`src/rtl/calibration_sequencer.sv`:
```
// calibration_sequencer
// Front-end controller for the frequency calibrator datapath. A job is
// started with `start`. The block then loads a stream of signed 20-bit
// deltas into the shared calibration list memory and runs the calibrator
// twice. The first run is a single pass that yields the final sum. The
// second run is a repeat pass that yields the first repeated frequency.
// The repeat pass is guarded by a cycle timeout, which aborts the
// calibrator through cal_rst.
//
// Ports
//   CLK, RST            clock, synchronous active-high reset
//   start               begin a job (honoured only in IDLE)
//   freq_initial        signed starting frequency, sampled on start
//   in_valid/in_ready/in_data/in_last
//                       delta stream handshake
//   mem_we/mem_addr/mem_wdata
//                       registered list memory write port
//   cal_rst             calibrator reset (RST or timeout abort)
//   cal_enable          one-cycle start pulse to the calibrator
//   cal_ready           calibrator idle flag
//   cal_re_iterate      calibrator mode (0 single pass, 1 repeat pass)
//   cal_freq_initial    initial frequency driven to the calibrator
//   cal_list_length     number of valid list entries
//   cal_result          calibrator result
//   part1, part2        captured single-pass / repeat-pass results
//   busy, done          job status, done is a one-cycle pulse
//   error               0 ok, 1 list overflow, 2 repeat timeout
module calibration_sequencer #(
  parameter int MAX_LEN        = 1023,
  parameter int TIMEOUT_CYCLES = 16777216,
  parameter int TO_W           = 25
) (
  input  logic               CLK,
  input  logic               RST,
  input  logic               start,
  input  logic signed [19:0] freq_initial,
  input  logic               in_valid,
  output logic               in_ready,
  input  logic signed [19:0] in_data,
  input  logic               in_last,
  output logic               mem_we,
  output logic [9:0]         mem_addr,
  output logic signed [19:0] mem_wdata,
  output logic               cal_rst,
  output logic               cal_enable,
  input  logic               cal_ready,
  output logic               cal_re_iterate,
  output logic signed [19:0] cal_freq_initial,
  output logic [9:0]         cal_list_length,
  input  logic signed [19:0] cal_result,
  output logic signed [19:0] part1,
  output logic signed [19:0] part2,
  output logic               busy,
  output logic               done,
  output logic [1:0]         error
);

  localparam logic [9:0]      MAX_L   = 10'(MAX_LEN);
  localparam logic [TO_W-1:0] TO_LAST = TO_W'(TIMEOUT_CYCLES - 1);

  typedef enum logic [3:0] {
    IDLE, LOAD, P1_GO, P1_BUSY, P1_WAIT, P2_GO, P2_BUSY, P2_WAIT, ABORT, FIN
  } state_t;

  state_t          state;
  logic [9:0]      count;
  logic [TO_W-1:0] to_cnt;
  logic            abort_p0;

  // The abort pulse is a register that is high only during the ABORT state.
  // The calibrator therefore sees a clean single-cycle reset. The reset
  // input itself reaches the calibrator directly.
  assign cal_rst = RST | abort_p0;

  always_ff @(posedge CLK) begin
    if (RST) begin
      state            <= IDLE;
      count            <= '0;
      to_cnt           <= '0;
      abort_p0         <= 1'b0;
      in_ready         <= 1'b0;
      mem_we           <= 1'b0;
      mem_addr         <= '0;
      mem_wdata        <= '0;
      cal_enable       <= 1'b0;
      cal_re_iterate   <= 1'b0;
      cal_freq_initial <= '0;
      cal_list_length  <= '0;
      part1            <= '0;
      part2            <= '0;
      busy             <= 1'b0;
      done             <= 1'b0;
      error            <= 2'd0;
    end else begin
      mem_we     <= 1'b0;
      cal_enable <= 1'b0;
      done       <= 1'b0;
      abort_p0   <= 1'b0;

      case (state)
        IDLE: begin
          if (start) begin
            cal_freq_initial <= freq_initial;
            error            <= 2'd0;
            count            <= '0;
            in_ready         <= (MAX_L != 10'd0);
            busy             <= 1'b1;
            state            <= LOAD;
          end
        end

        // In this state in_ready always equals (count != MAX_L). A beat
        // that arrives while the list is full is refused, and the job ends
        // with an overflow error.
        LOAD: begin
          if (in_valid) begin
            if (count == MAX_L) begin
              error    <= 2'd1;
              in_ready <= 1'b0;
              state    <= FIN;
            end else begin
              mem_we    <= 1'b1;
              mem_addr  <= count;
              mem_wdata <= in_data;
              count     <= count + 10'd1;
              if (in_last) begin
                cal_list_length <= count + 10'd1;
                cal_re_iterate  <= 1'b0;
                in_ready        <= 1'b0;
                state           <= P1_GO;
              end else begin
                in_ready <= ((count + 10'd1) != MAX_L);
              end
            end
          end
        end

        // The mode is already stable here, so the enable pulse arrives at
        // least one cycle after it. The enable pulse also follows the last
        // list write.
        P1_GO: begin
          if (cal_ready) begin
            cal_enable <= 1'b1;
            state      <= P1_BUSY;
          end
        end

        P1_BUSY: begin
          if (!cal_ready) state <= P1_WAIT;
        end

        P1_WAIT: begin
          if (cal_ready) begin
            part1          <= cal_result;
            cal_re_iterate <= 1'b1;
            to_cnt         <= '0;
            state          <= P2_GO;
          end
        end

        // Repeat pass: to_cnt counts the cycles spent across P2_GO, P2_BUSY
        // and P2_WAIT. The ABORT state is entered after exactly
        // TIMEOUT_CYCLES of these cycles.
        P2_GO: begin
          if (to_cnt == TO_LAST) begin
            abort_p0 <= 1'b1;
            state    <= ABORT;
          end else begin
            to_cnt <= to_cnt + TO_W'(1);
            if (cal_ready) begin
              cal_enable <= 1'b1;
              state      <= P2_BUSY;
            end
          end
        end

        P2_BUSY: begin
          if (to_cnt == TO_LAST) begin
            abort_p0 <= 1'b1;
            state    <= ABORT;
          end else begin
            to_cnt <= to_cnt + TO_W'(1);
            if (!cal_ready) state <= P2_WAIT;
          end
        end

        // The result capture is checked first. A result that arrives in the
        // same cycle as the timeout expiry is kept, and no error is raised.
        P2_WAIT: begin
          if (cal_ready) begin
            part2 <= cal_result;
            state <= FIN;
          end else if (to_cnt == TO_LAST) begin
            abort_p0 <= 1'b1;
            state    <= ABORT;
          end else begin
            to_cnt <= to_cnt + TO_W'(1);
          end
        end

        ABORT: begin
          error <= 2'd2;
          state <= FIN;
        end

        FIN: begin
          done  <= 1'b1;
          busy  <= 1'b0;
          state <= IDLE;
        end

        default: state <= IDLE;
      endcase
    end
  end

endmodule

```
`config.mk`:
```
export PLATFORM = asap7
export DESIGN_NAME = calibration_sequencer
export DESIGN_NICKNAME = d
export VERILOG_FILES = /design/src/rtl/calibration_sequencer.sv
export SDC_FILE = /design/constraint.sdc
export NUM_CORES = 1
export LEC_CHECK = 0
export BUFFER_PORTS_ARGS = -buffer_cell BUFx3_ASAP7_75t_R
export CAP_MARGIN = 40
export CORE_MARGIN = 1.2
export CORE_UTILIZATION = 50
export CORNER = BC
export CTS_CLUSTER_SIZE = 25
export DETAILED_ROUTE_END_ITERATION = 8
export PLACE_DENSITY = 0.87
export SYNTH_ARGS = -nofsm -noshare
export SYNTH_HDL_FRONTEND = slang
export SYNTH_SLANG_ARGS = --single-unit
```
`constraint.sdc`:
```
# times in ps, capacitances in fF
create_clock -name CLK -period 350 [get_ports CLK]
set_clock_uncertainty 20 [all_clocks]
set_input_delay 52.5 -clock CLK [delete_from_list [all_inputs] [get_ports CLK]]
set_output_delay 52.5 -clock CLK [all_outputs]
set_load 3 [all_outputs]
```
Yosys cells after proc, flatten, opt, wreduce, memory -nomap -nowiden
Cells that the tools add are included.

Equal/unequal tests: 25. Reductions and logical operators: 20. $add $sub $neg: 2. Muxes and demuxes: 45. Bitwise logic cells: 4.

Operator list (number): 25-bit two-way mux (3); 25-bit one-hot mux with 3 select lines (1); 4-bit two-way mux (13); 4-bit one-hot mux with 9 select lines (1); 10-bit two-way mux (3); 25-bit by 1-bit adder with 25-bit output, second input constant (1); 25-bit by 24-bit equality test with 1-bit output, second input constant (1); 10-bit one-hot mux with 2 select lines (1); 2-bit inequality test, second input constant (9); 4-bit by 3-bit equality test with 1-bit output, second input constant (4); 1-bit two-way mux (14); 3-bit inequality test, second input constant (4); 4-bit AND reduction (3); 10-bit by 1-bit adder with 10-bit output, second input constant (1); 10-bit equality test, second input constant (1); 10-bit inequality test, second input constant (1); 1-bit one-hot mux with 2 select lines (5); 3-bit AND reduction (3); 9-bit AND reduction (1); 4-bit by 2-bit equality test with 1-bit output, second input constant (2); 4-bit equality test, second input constant (2); 2-bit AND reduction (4); 2-bit two-way mux (3); 2-bit one-hot mux with 3 select lines (1); 9 further kinds (14).

Output and inout bits: 109. Logic and storage cells: 113. Input port bits: 66. Register bits after elaboration: 148.

Longest topological paths before layout
Gate-level depths: netlist of the first run.

Word-level depth: 6. Mapped depth: 10. Gate-level depth less buffers: 6.

Least setup slack after synthesis of the first run
OpenSTA, ideal clock, no wires.

Path type: reg-to-reg. Start: register to_cnt[8]. End: register to_cnt[22]. Data required time: 314.9 ps. Library setup time: 15.1 ps. Arrival time: 246.5 ps. Path slack: 68.5 ps. Stages on the path, launching flop included: 9. Clock period less this slack: 281.5 ps. Path buffers: 2. Cells stage by stage: DFFHQNx1 > OR4x1 > OR4x1 > NOR3x1 > AO221x1 > BUFx2 > BUFx2 > OA31x2 > OA21x2.

Cells in the longest elaborated chain, start to end: 4. Elaborated cells on any way between the ends: 5. Those cells by class: add/sub (1); eq/ne (1); mux (3).

Ends and longest elaborated chain: start, declared (RTL line 67) `logic [TO_W-1:0] to_cnt;`; start signal, assigned (RTL line 169) `to_cnt <= to_cnt + TO_W'(1);`; start signal, assigned (RTL line 182) `to_cnt <= to_cnt + TO_W'(1);`; start signal, assigned (RTL line 197) `to_cnt <= to_cnt + TO_W'(1);`; 25-bit by 1-bit adder with 25-bit output / 25-bit by 24-bit equality test with 1-bit output (equally long branches); 25-bit two-way mux (*) (RTL line 165, 178, 193); 25-bit two-way mux (RTL line 190) `if (cal_ready) begin`; 25-bit one-hot mux with 3 select lines (*) (RTL line 100) `case (state)`.

Mark *: on every way between the ends. The rest lies on a longest branch, timed or not. The select of a mux whose other input is x is not followed. A chain may end at the register's enable or synchronous reset.

==> flow_metrics.tcl, run 1 <==
set metrics [dict create \
    yosysTopAreaCell "DFFHQNx1" \
    wl_per_cell_um 2.00 \
    powerDensity_nw_per_um2 17200 \
    clk_pin_slew_ps 13 \
    crit_arrival_ps 350 \
    ys_warn_count 1 \
    hold_violations 0 \
    multi_input_area_sq_um 48.1 \
    min_period_ps 316 \
    num_vias 8083 \
    grt_usage 0.0957 \
    placed_area_sq_um 117 \
    drtPass1Iterations 4 \
    path_cells "OR5x1 > OR3x2 > OR4x2 > AND3x2 > NAND2x2 > OA211x2" \
    synth_fp_nets 862 \
    leakage_nw 86.2 \
    rsz0062_at_grt "false" \
    cp.buffers_inverters 0 \
    syn_to_final_growth_pct 24.9 \
    numCtsBuffers 17 \
    cts.sinks 148 \
    synth_top_area_share 0.424 \
    power.total_mw 2.20 \
    final_max_slew_viol_count 0 \
    crit_slowest_cell "OR5x1" \
    overflow 0 \
    cts_root_buf "BUFx4" \
    io_buffers 174 \
    htree_levels 4 \
    max_stage_delay_ps 57 \
    initial_core_util 0.511 \
    wl_m3_um 1080 \
    async_flop_share 0 \
    regArea_sq_um 43.2 \
    worst_setup_path_end_kind "flip-flop" \
    num_rows 52 \
    status "finished, final reports clean" \
    fillers 923 \
    cts_buffer_depth 2 \
    die_w_um 16.7 \
    ys_ff_latch 148 \
    die_h_um 16.7 \
    min_path_type "in -> reg" \
    fp.coreArea_sq_um 199 \
    route.m4.wl_um 225 \
    syn_area_sq_um 102 \
    via_per_inst 7.13 \
    synth.area.top_cells "DFFHQNx1 (42%), OA211x2 (11%), INVx1 (5.9%)" \
    cts_tree "done" \
    required_ps 384 \
    place_inst 1029 \
    startpoint_type "flip-flop" \
    synth.distinct_cells 37 \
    ios 175 \
    setup_viol 0 \
    design_area_sq_um 127 \
    synth-main-ff-cell "DFFHQNx1" \
    synthCells 796 \
    final_net_count 1083 \
    fmax_mhz 3160 \
    layoutNonFillerInstCount 1133 \
    grt_max_degree 51 \
    drc 0 \
    tns_ps 0 \
    ant_nets 0 \
    dr.first_iter.drc_count 179 \
    max-cap-violations 0 \
    synth-seq-area-share 0.424 \
    grt_pass1_vias 7319 \
    crit_family "simple AND/OR/NAND/NOR gates" \
    grt_pass1_wl_um 3550 \
    ir_drop_uv 5360 \
    critical_path_class "reg -> reg" \
    synth_area_per_cell_sq_um 0.128 \
    finalWirelength_um 2260 \
    place.gp.congestion 0.548 \
    slew_headroom 0.620 \
    insertion_delay_ps 63 \
    worst_slew_pin_slew_ps 122 \
    die-area_sq_um 278 \
    n_antenna_cell 0 \
    critPathMaxFanout 21 \
    drive_gt1_frac 0.478 \
    dpl.hpwl_um 1540 \
    wl_m2_um 887 \
    timing.final.crit_share 0.904 \
]
[cell usage in the layout, fill, tap and decap left out, types with 13 or more instances in the layout]
cell type,synthesis,final
INVx1,138,137
NAND2x1,45,45
OR4x1,15,15
OR2x2,52,52
OR3x1,28,28
AOI21x1,13,13
AO21x1,56,56
DFFHQNx1,148,148
NOR2x1,20,20
OA211x2,97,97
BUFx3,3,183
BUFx10,0,16
BUFx2,47,75
AND3x1,24,24
AND2x2,19,19
[repair_timing]
item                                   4_1_cts  5_1_grt
hold buffers                                58       15
setup buffers                                0        0
gates resized for setup                      0        0
endpoints found under the hold margin       77       19
[worst paths after layout]
path	from	endpoint	slack (ps)	cells after the start
worst max-delay path	count[1]	cal_freq_initial[19]	34	6
worst min-delay path	cal_result[1]	part2[1]	3	3
worst max register to register	count[1]	cal_freq_initial[19]	34	6
worst min register to register	to_cnt[11]	to_cnt[11]	20	1
[state kept, by name (all words and copies together), names as in the netlist]
signal / flops
part1: 20
in_ready: 1
abort_p0: 1
part2: 20
cal_enable: 1
error: 2
cal_list_length: 10
cal_re_iterate: 1
cal_freq_initial: 20
state: 4
to_cnt: 25
mem_we: 1
count: 10
busy: 1
mem_addr: 10
done: 1
mem_wdata: 20
[power breakdown]
group | total, mW | leakage [nW] | internal, mW | switching, mW
sequential | 0.822 | 24.3 | 0.783 | 0.0388
combinational | 0.730 | 57.0 | 0.356 | 0.374
clock | 0.644 | 4.90 | 0.376 | 0.268
[per-layer routing]
layer | track usage | vias to the layer above | part of all wire
M2 | 0.224 | 4318 | 0.39
M5 | 0.0249 | 0 | 0.030
M6 | 0 | 0 | 0
M4 | 0.0351 | 94 | 0.099
M3 | 0.184 | 525 | 0.48
M7 | 0 | - | 0
M1 | - | 3146 | -
[metrics by stage]
step	setup slack, ps	utilization	hold WS, ps
after floorplan	68.5	-	17.1
after global placement	38.2	0.585	19.0
after detailed placement	35.6	0.585	19.3
after CTS	39.6	0.633	0.00444
after global routing	28.5	0.638	0.0992
final	33.7	0.638	2.55
[cell usage after synthesis (2+ instances only)]
| library cell | instances |
|---|---|
| BUFx3 | 3 |
| AND2x2 | 19 |
| XNOR2x2 | 4 |
| OR2x2 | 52 |
| OAI22x1 | 2 |
| NOR3x1 | 3 |
| OA31x2 | 4 |
| AOI211x1 | 7 |
| DFFHQNx1 | 148 |
| OA21x2 | 11 |
| NOR2x1 | 20 |
| AO21x1 | 56 |
| AO221x1 | 2 |
| BUFx6f | 6 |
| AND5x1 | 7 |
| AND3x1 | 24 |
| AOI221x1 | 4 |
| OR4x1 | 15 |
| OA211x2 | 97 |
| INVx1 | 138 |
| AO31x2 | 7 |
| OR3x1 | 28 |
| AND4x1 | 9 |
| NAND2x1 | 45 |
| BUFx2 | 47 |
| OAI21x1 | 6 |
| OR5x1 | 10 |
| AOI21x1 | 13 |
[worst register-to-register path: stages (launching register included)]
cell,delay [ps]
DFFHQNx1,54
OR5x1,58
OR3x2,39
OR4x2,38
AND3x2,30
NAND2x2,37
OA211x2,34
[final cells by class]
type | instances | share of cell area
Multi-Input combinational cell | 454 | 0.378
Inverter | 138 | 0.0475
Clock buffer | 23 | 0.0356
Sequential cell | 148 | 0.339
Timing Repair Buffer | 258 | 0.170
Tap cell | 104 | 0.0238
Clock inverter | 8 | 0.00607
[logic make-up (layout without fill, tap and decap cells)]
group | Yosys count | after routing | synth area share
adder cells (fa/ha/maj) | 1 | 1 | 0.00129
buffers and inverters | 194 | 427 | 0.104
flip-flops | 148 | 148 | 0.424
AO/OA/AOI/OAI | 210 | 210 | 0.245
XOR/XNOR | 5 | 5 | 0.00787
AND/OR/NAND/NOR | 238 | 238 | 0.219
Note: power is estimated with default switching activity, not from simulation.
==> run 2, diff against run 1 <==
--- a/config.mk
+++ b/config.mk
@@ -8,11 +8,11 @@
 export BUFFER_PORTS_ARGS = -buffer_cell BUFx3_ASAP7_75t_R
 export CAP_MARGIN = 40
 export CORE_MARGIN = 1.2
-export CORE_UTILIZATION = 50
+export CORE_UTILIZATION = 30
 export CORNER = BC
 export CTS_CLUSTER_SIZE = 25
 export DETAILED_ROUTE_END_ITERATION = 8
-export PLACE_DENSITY = 0.87
+export PLACE_DENSITY = 0.63
 export SYNTH_ARGS = -nofsm -noshare
 export SYNTH_HDL_FRONTEND = slang
 export SYNTH_SLANG_ARGS = --single-unit
==> run 2 against run 1 <==
  * Sequential share of layout area fell by 1.1 points
  * Cell count grew 4.8%
  * Combinational power up 2%
  * Cell area up 3.2%
  * Power grew 4.9%
  * First-iteration DRC count rose by 0.56%
  * Fmax is 0.71% higher
  * Critical path type unchanged
  * Highest routed layer unchanged
==> flow_metrics.tcl, run 2 (synthesis results as in run 1) <==
set metrics [dict create \
    finalWirelength_um 2440 \
    clk_pin_slew_ps 13 \
    setup_viol 0 \
    drc 0 \
    initial_core_util 0.307 \
    hold_violations 0 \
    die_h_um 20.8 \
    pre_cts_slack_ps 35.3 \
    io_buffers 174 \
    required_ps 385 \
    ir_drop_uv 5230 \
    grt_usage 0.0679 \
    status "finished, final reports clean" \
    rsz0062_at_grt "false" \
    grt_pass1_vias 7449 \
    drive_gt1_frac 0.490 \
    overflow 0 \
    worst_setup_path_end_kind "flip-flop" \
    leakage_nw 88.6 \
    num_vias 8089 \
    largest_reg_flops 25 \
    slew_headroom 0.647 \
    ios 175 \
    dpl.hpwl_um 1680 \
    place.gp.congestion 0.540 \
    cts_tree "done" \
    wl_per_cell_um 2.06 \
    tns_ps 0 \
    utilization 0.396 \
    grt_pass1_wl_um 3790 \
    final_cell_mix "BUFx3 (188), DFFHQNx1 (148), INVx1 (137), OA211x2 (97), BUFx2 (92)" \
    final_common_cell "BUFx3" \
    numCtsBuffers 17 \
    syn_to_final_growth_pct 29.0 \
    critical_path_class "reg -> reg" \
    min_period_ps 314 \
    die_w_um 20.8 \
    n_antenna_cell 0 \
    htree_levels 4 \
    cts_buffer_depth 2 \
    timing.final.crit_share 0.897 \
    powerDensity_nw_per_um2 17500 \
    ant_nets 0 \
    die-area_sq_um 434 \
    fp.coreArea_sq_um 332 \
    fin_ws_ps 35.9 \
    num_rows 67 \
    fillers 1566 \
    min_path_type "in -> reg" \
    power.total_mw 2.30 \
    insertion_delay_ps 67 \
    critPathMaxFanout 21 \
    crit_arrival_ps 349 \
    max-cap-violations 0 \
    cts.sinks 148 \
    regMostFlops "to_cnt" \
    fmax_mhz 3180 \
    final_net_count 1106 \
    dr.first_iter.drc_count 180 \
    worst_slew_pin_slew_ps 113 \
    drtPass1Iterations 4 \
    via_per_inst 6.81 \
    final_max_slew_viol_count 0 \
    grt_max_degree 60 \
    cts_root_buf "BUFx4" \
    startpoint_type "flip-flop" \
]
## run 2: changes by cell type in the layout (fill, tap and decap cells not counted), sizes merged
cell and delta:
INV -3, BUF +24, CKINVDC +3
## run 2: per-stage QoR
stage	hold slack, ps	area (sq um)	std cells
6_report	3.81	131	1187
3_5_place_dp	18.6	118	1064
4_1_cts	0.0506	131	1181
5_1_grt	0.385	131	1187
2_1_floorplan	17.1	102	796
3_3_place_gp	18.6	118	1064
## run 2: repair_timing
action,4_1_cts,5_1_grt
hold endpoints to repair,78,7
setup buffers,0,0
hold buffers,85,6
gates resized for setup,0,0
## run 2: worst paths after layout
kind | from | to | slack, ps | cells past startpoint
worst max-delay path | count[3] | cal_freq_initial[4] | 36 | 6
worst min-delay path | in_data[11] | mem_wdata[11] | 4 | 3
worst max register to register | count[3] | cal_freq_initial[4] | 36 | 6
worst min register to register | to_cnt[11] | to_cnt[11] | 19 | 1
## run 2: final cells by class
type | count | area (sq um) | share of cell area
multi-input cells | 454 | 48.1 | 0.366
flip-flops and latches | 148 | 43.2 | 0.328
repair buffers | 281 | 23.4 | 0.178
inverters | 138 | 6.05 | 0.0460
clock buffers | 24 | 5.34 | 0.0406
well taps | 134 | 3.91 | 0.0297
clock inverters | 8 | 1.47 | 0.0112
## run 2: critical path, stage by stage, from the launching register on
cell and delay [ps]:
DFFHQNx1 49, OR5x1 58, OR3x2 37, OR4x2 38, AND3x2 30, NAND2x2 35, OA211x2 30
## run 2: report_power, final
group | switching [mW] | total (mW) | internal [mW]
registers | 0.0341 | 0.816 | 0.782
logic | 0.384 | 0.748 | 0.364
clock network | 0.286 | 0.739 | 0.452
## run 2: per-layer routing
metal | wire length (um) | part of all wire | vias to the layer above | global-route usage
M1 | - | - | 3193 | -
M2 | 1020 | 0.42 | 4291 | 0.158
M3 | 1100 | 0.45 | 515 | 0.127
M4 | 251 | 0.10 | 90 | 0.0303
M5 | 79 | 0.032 | 0 | 0.0173
M6 | 0 | 0 | 0 | 0
M7 | 0 | 0 | - | 0
==> run 3, diff against run 2 <==
--- a/config.mk
+++ b/config.mk
@@ -12,7 +12,7 @@
 export CORNER = BC
 export CTS_CLUSTER_SIZE = 25
 export DETAILED_ROUTE_END_ITERATION = 8
-export PLACE_DENSITY = 0.63
+export PLACE_DENSITY = 0.48
 export SYNTH_ARGS = -nofsm -noshare
 export SYNTH_HDL_FRONTEND = slang
 export SYNTH_SLANG_ARGS = --single-unit
==> run 3 against run 2 <==
  * Critical path depth stayed put
  * Core utilization rose by 0.16 points
  * Hold slack improved by 0.59 ps
  * Critical endpoint is now cal_freq_initial[13]
  * Sequential share of layout area fell by 0.13 points
  * Die area is the same
  * Register-to-register slack better by 18 ps
  * Fmax rose by 5.9%
==> flow_metrics.tcl, run 3 (synthesis results as in run 1) <==
set metrics [dict create \
    fmax_mhz 3370 \
    grt_pass1_wl_um 3780 \
    min_period_ps 297 \
    finalWirelength_um 2490 \
    die-area_sq_um 434 \
    overflow 0 \
    p_sw_frac 0.318 \
    final_net_count 1115 \
    leakage_nw 88.2 \
    ir_drop_uv 4720 \
    holdPathEnd "mem_wdata[14]" \
    switching_power_uw 716 \
    status "finished, final reports clean" \
    cts.sinks 148 \
    critPathMaxFanout 21 \
    final_common_cell "BUFx3" \
    fillers 1629 \
    n_antenna_cell 0 \
    place.gp.congestion 0.536 \
    final_max_slew_viol_count 0 \
    numCtsBuffers 17 \
    crit_arrival_ps 331 \
    layoutNonFillerInstCount 1196 \
    dr.first_iter.drc_count 149 \
    reg2reg_from "count[3]" \
    rsz0062_at_grt "false" \
    fp.coreArea_sq_um 332 \
    p_clk_frac 0.308 \
    die_h_um 20.8 \
    num_rows 67 \
    num_vias 7826 \
    timing.final.crit_share 0.847 \
    htree_levels 4 \
    final_cell_mix "BUFx3 (187), DFFHQNx1 (148), INVx1 (137), BUFx2 (102), OA211x2 (97)" \
    ant_nets 0 \
    largest_reg_flops 25 \
    grt_usage 0.0687 \
    drive_gt1_frac 0.494 \
    tns_ps 0 \
    io_buffers 174 \
    seq_power_share 0.364 \
    hold_violations 0 \
    r2r_end "cal_freq_initial[13]" \
    critical_path_class "reg -> reg" \
    startpoint_type "flip-flop" \
    place_inst 1062 \
    regMostFlops "to_cnt" \
    slew_headroom 0.641 \
    initial_core_util 0.307 \
    cts_root_buf "BUFx4" \
    worst_slew_pin_slew_ps 115 \
    grt_max_degree 75 \
    cts_tree "done" \
    dpl.hpwl_um 1700 \
    max-cap-violations 0 \
    intPower_mw 1.54 \
    via_per_inst 6.54 \
    min-delay-start "in_data[14]" \
    powerDensity_nw_per_um2 17100 \
    r2r_cells 6 \
    min_path_type "in -> reg" \
    syn_to_final_growth_pct 29.5 \
    post_cts_resized 0 \
    die_w_um 20.8 \
    design_area_sq_um 132 \
    worst_setup_path_end_kind "flip-flop" \
    required_ps 384 \
    placed_area_sq_um 118 \
    clk_pin_slew_ps 14 \
    cts_setup_buffers 0 \
    cts_hold_buf 92 \
    utilization 0.397 \
    r2r_slack_ps 53 \
    grt_pass1_vias 7055 \
    insertion_delay_ps 66 \
    drtPass1Iterations 4 \
    setup_viol 0 \
    ios 175 \
    wl_per_cell_um 2.08 \
    combPwrFrac 0.328 \
    drc 0 \
    cts_buffer_depth 2 \
    min_path_cells 3 \
]
[run 3: final cells by class]
class	count	area, sq um	area share
multi-input cells	454	48.1	0.365
flip-flops and latches	148	43.2	0.327
well taps	134	3.91	0.0296
inverters	138	6.05	0.0459
clock buffers	20	4.48	0.0339
clock inverters	12	2.29	0.0173
repair buffers	290	23.9	0.181
[run 3: power groups by stage]
stage / clock network, mW / logic, mW / registers, mW
finish: 0.693 / 0.740 / 0.820
global route: 0.727 / 0.775 / 0.823
CTS: 0.707 / 0.744 / 0.820
detailed placement: 0 / 0.719 / 0.841
global placement: 0 / 0.722 / 0.842
floorplan: 0 / 0.572 / 0.830
[run 3: routing by layer]
layer  GRT usage  routed length (um)
M2         0.178                1170
M6             0                   0
M7             0                   0
M5        0.0222                  83
M3         0.114                1040
M4        0.0238                 193
[run 3: worst max-delay path: stages (launching register included)]
cell	delay (ps)
DFFHQNx1	49
OR5x1	44
OR3x2	32
OR4x2	38
AND3x2	31
NAND2x2	36
OA211x2	29
[run 3: how the worst max path moves through the flow]
stage                          from                   end  slack [ps]
after floorplan           to_cnt[8]            to_cnt[22]          68
after global placement    to_cnt[8]            to_cnt[22]          52
after detailed placement   count[3]   cal_freq_initial[4]          53
after CTS                 to_cnt[8]            to_cnt[22]          54
after global routing       count[3]  cal_freq_initial[11]          46
final                      count[3]  cal_freq_initial[13]          53
[run 3: per-stage QoR]
stage / power (mW) / setup slack, ps / hold WS, ps
finish: 2.25 / 53.4 / 4.40
global route: 2.33 / 45.6 / 0.153
CTS: 2.27 / 54.0 / 0.0850
detailed placement: 1.56 / 53.1 / 18.6
global placement: 1.56 / 51.9 / 19.2
floorplan: 1.40 / 68.5 / 17.1
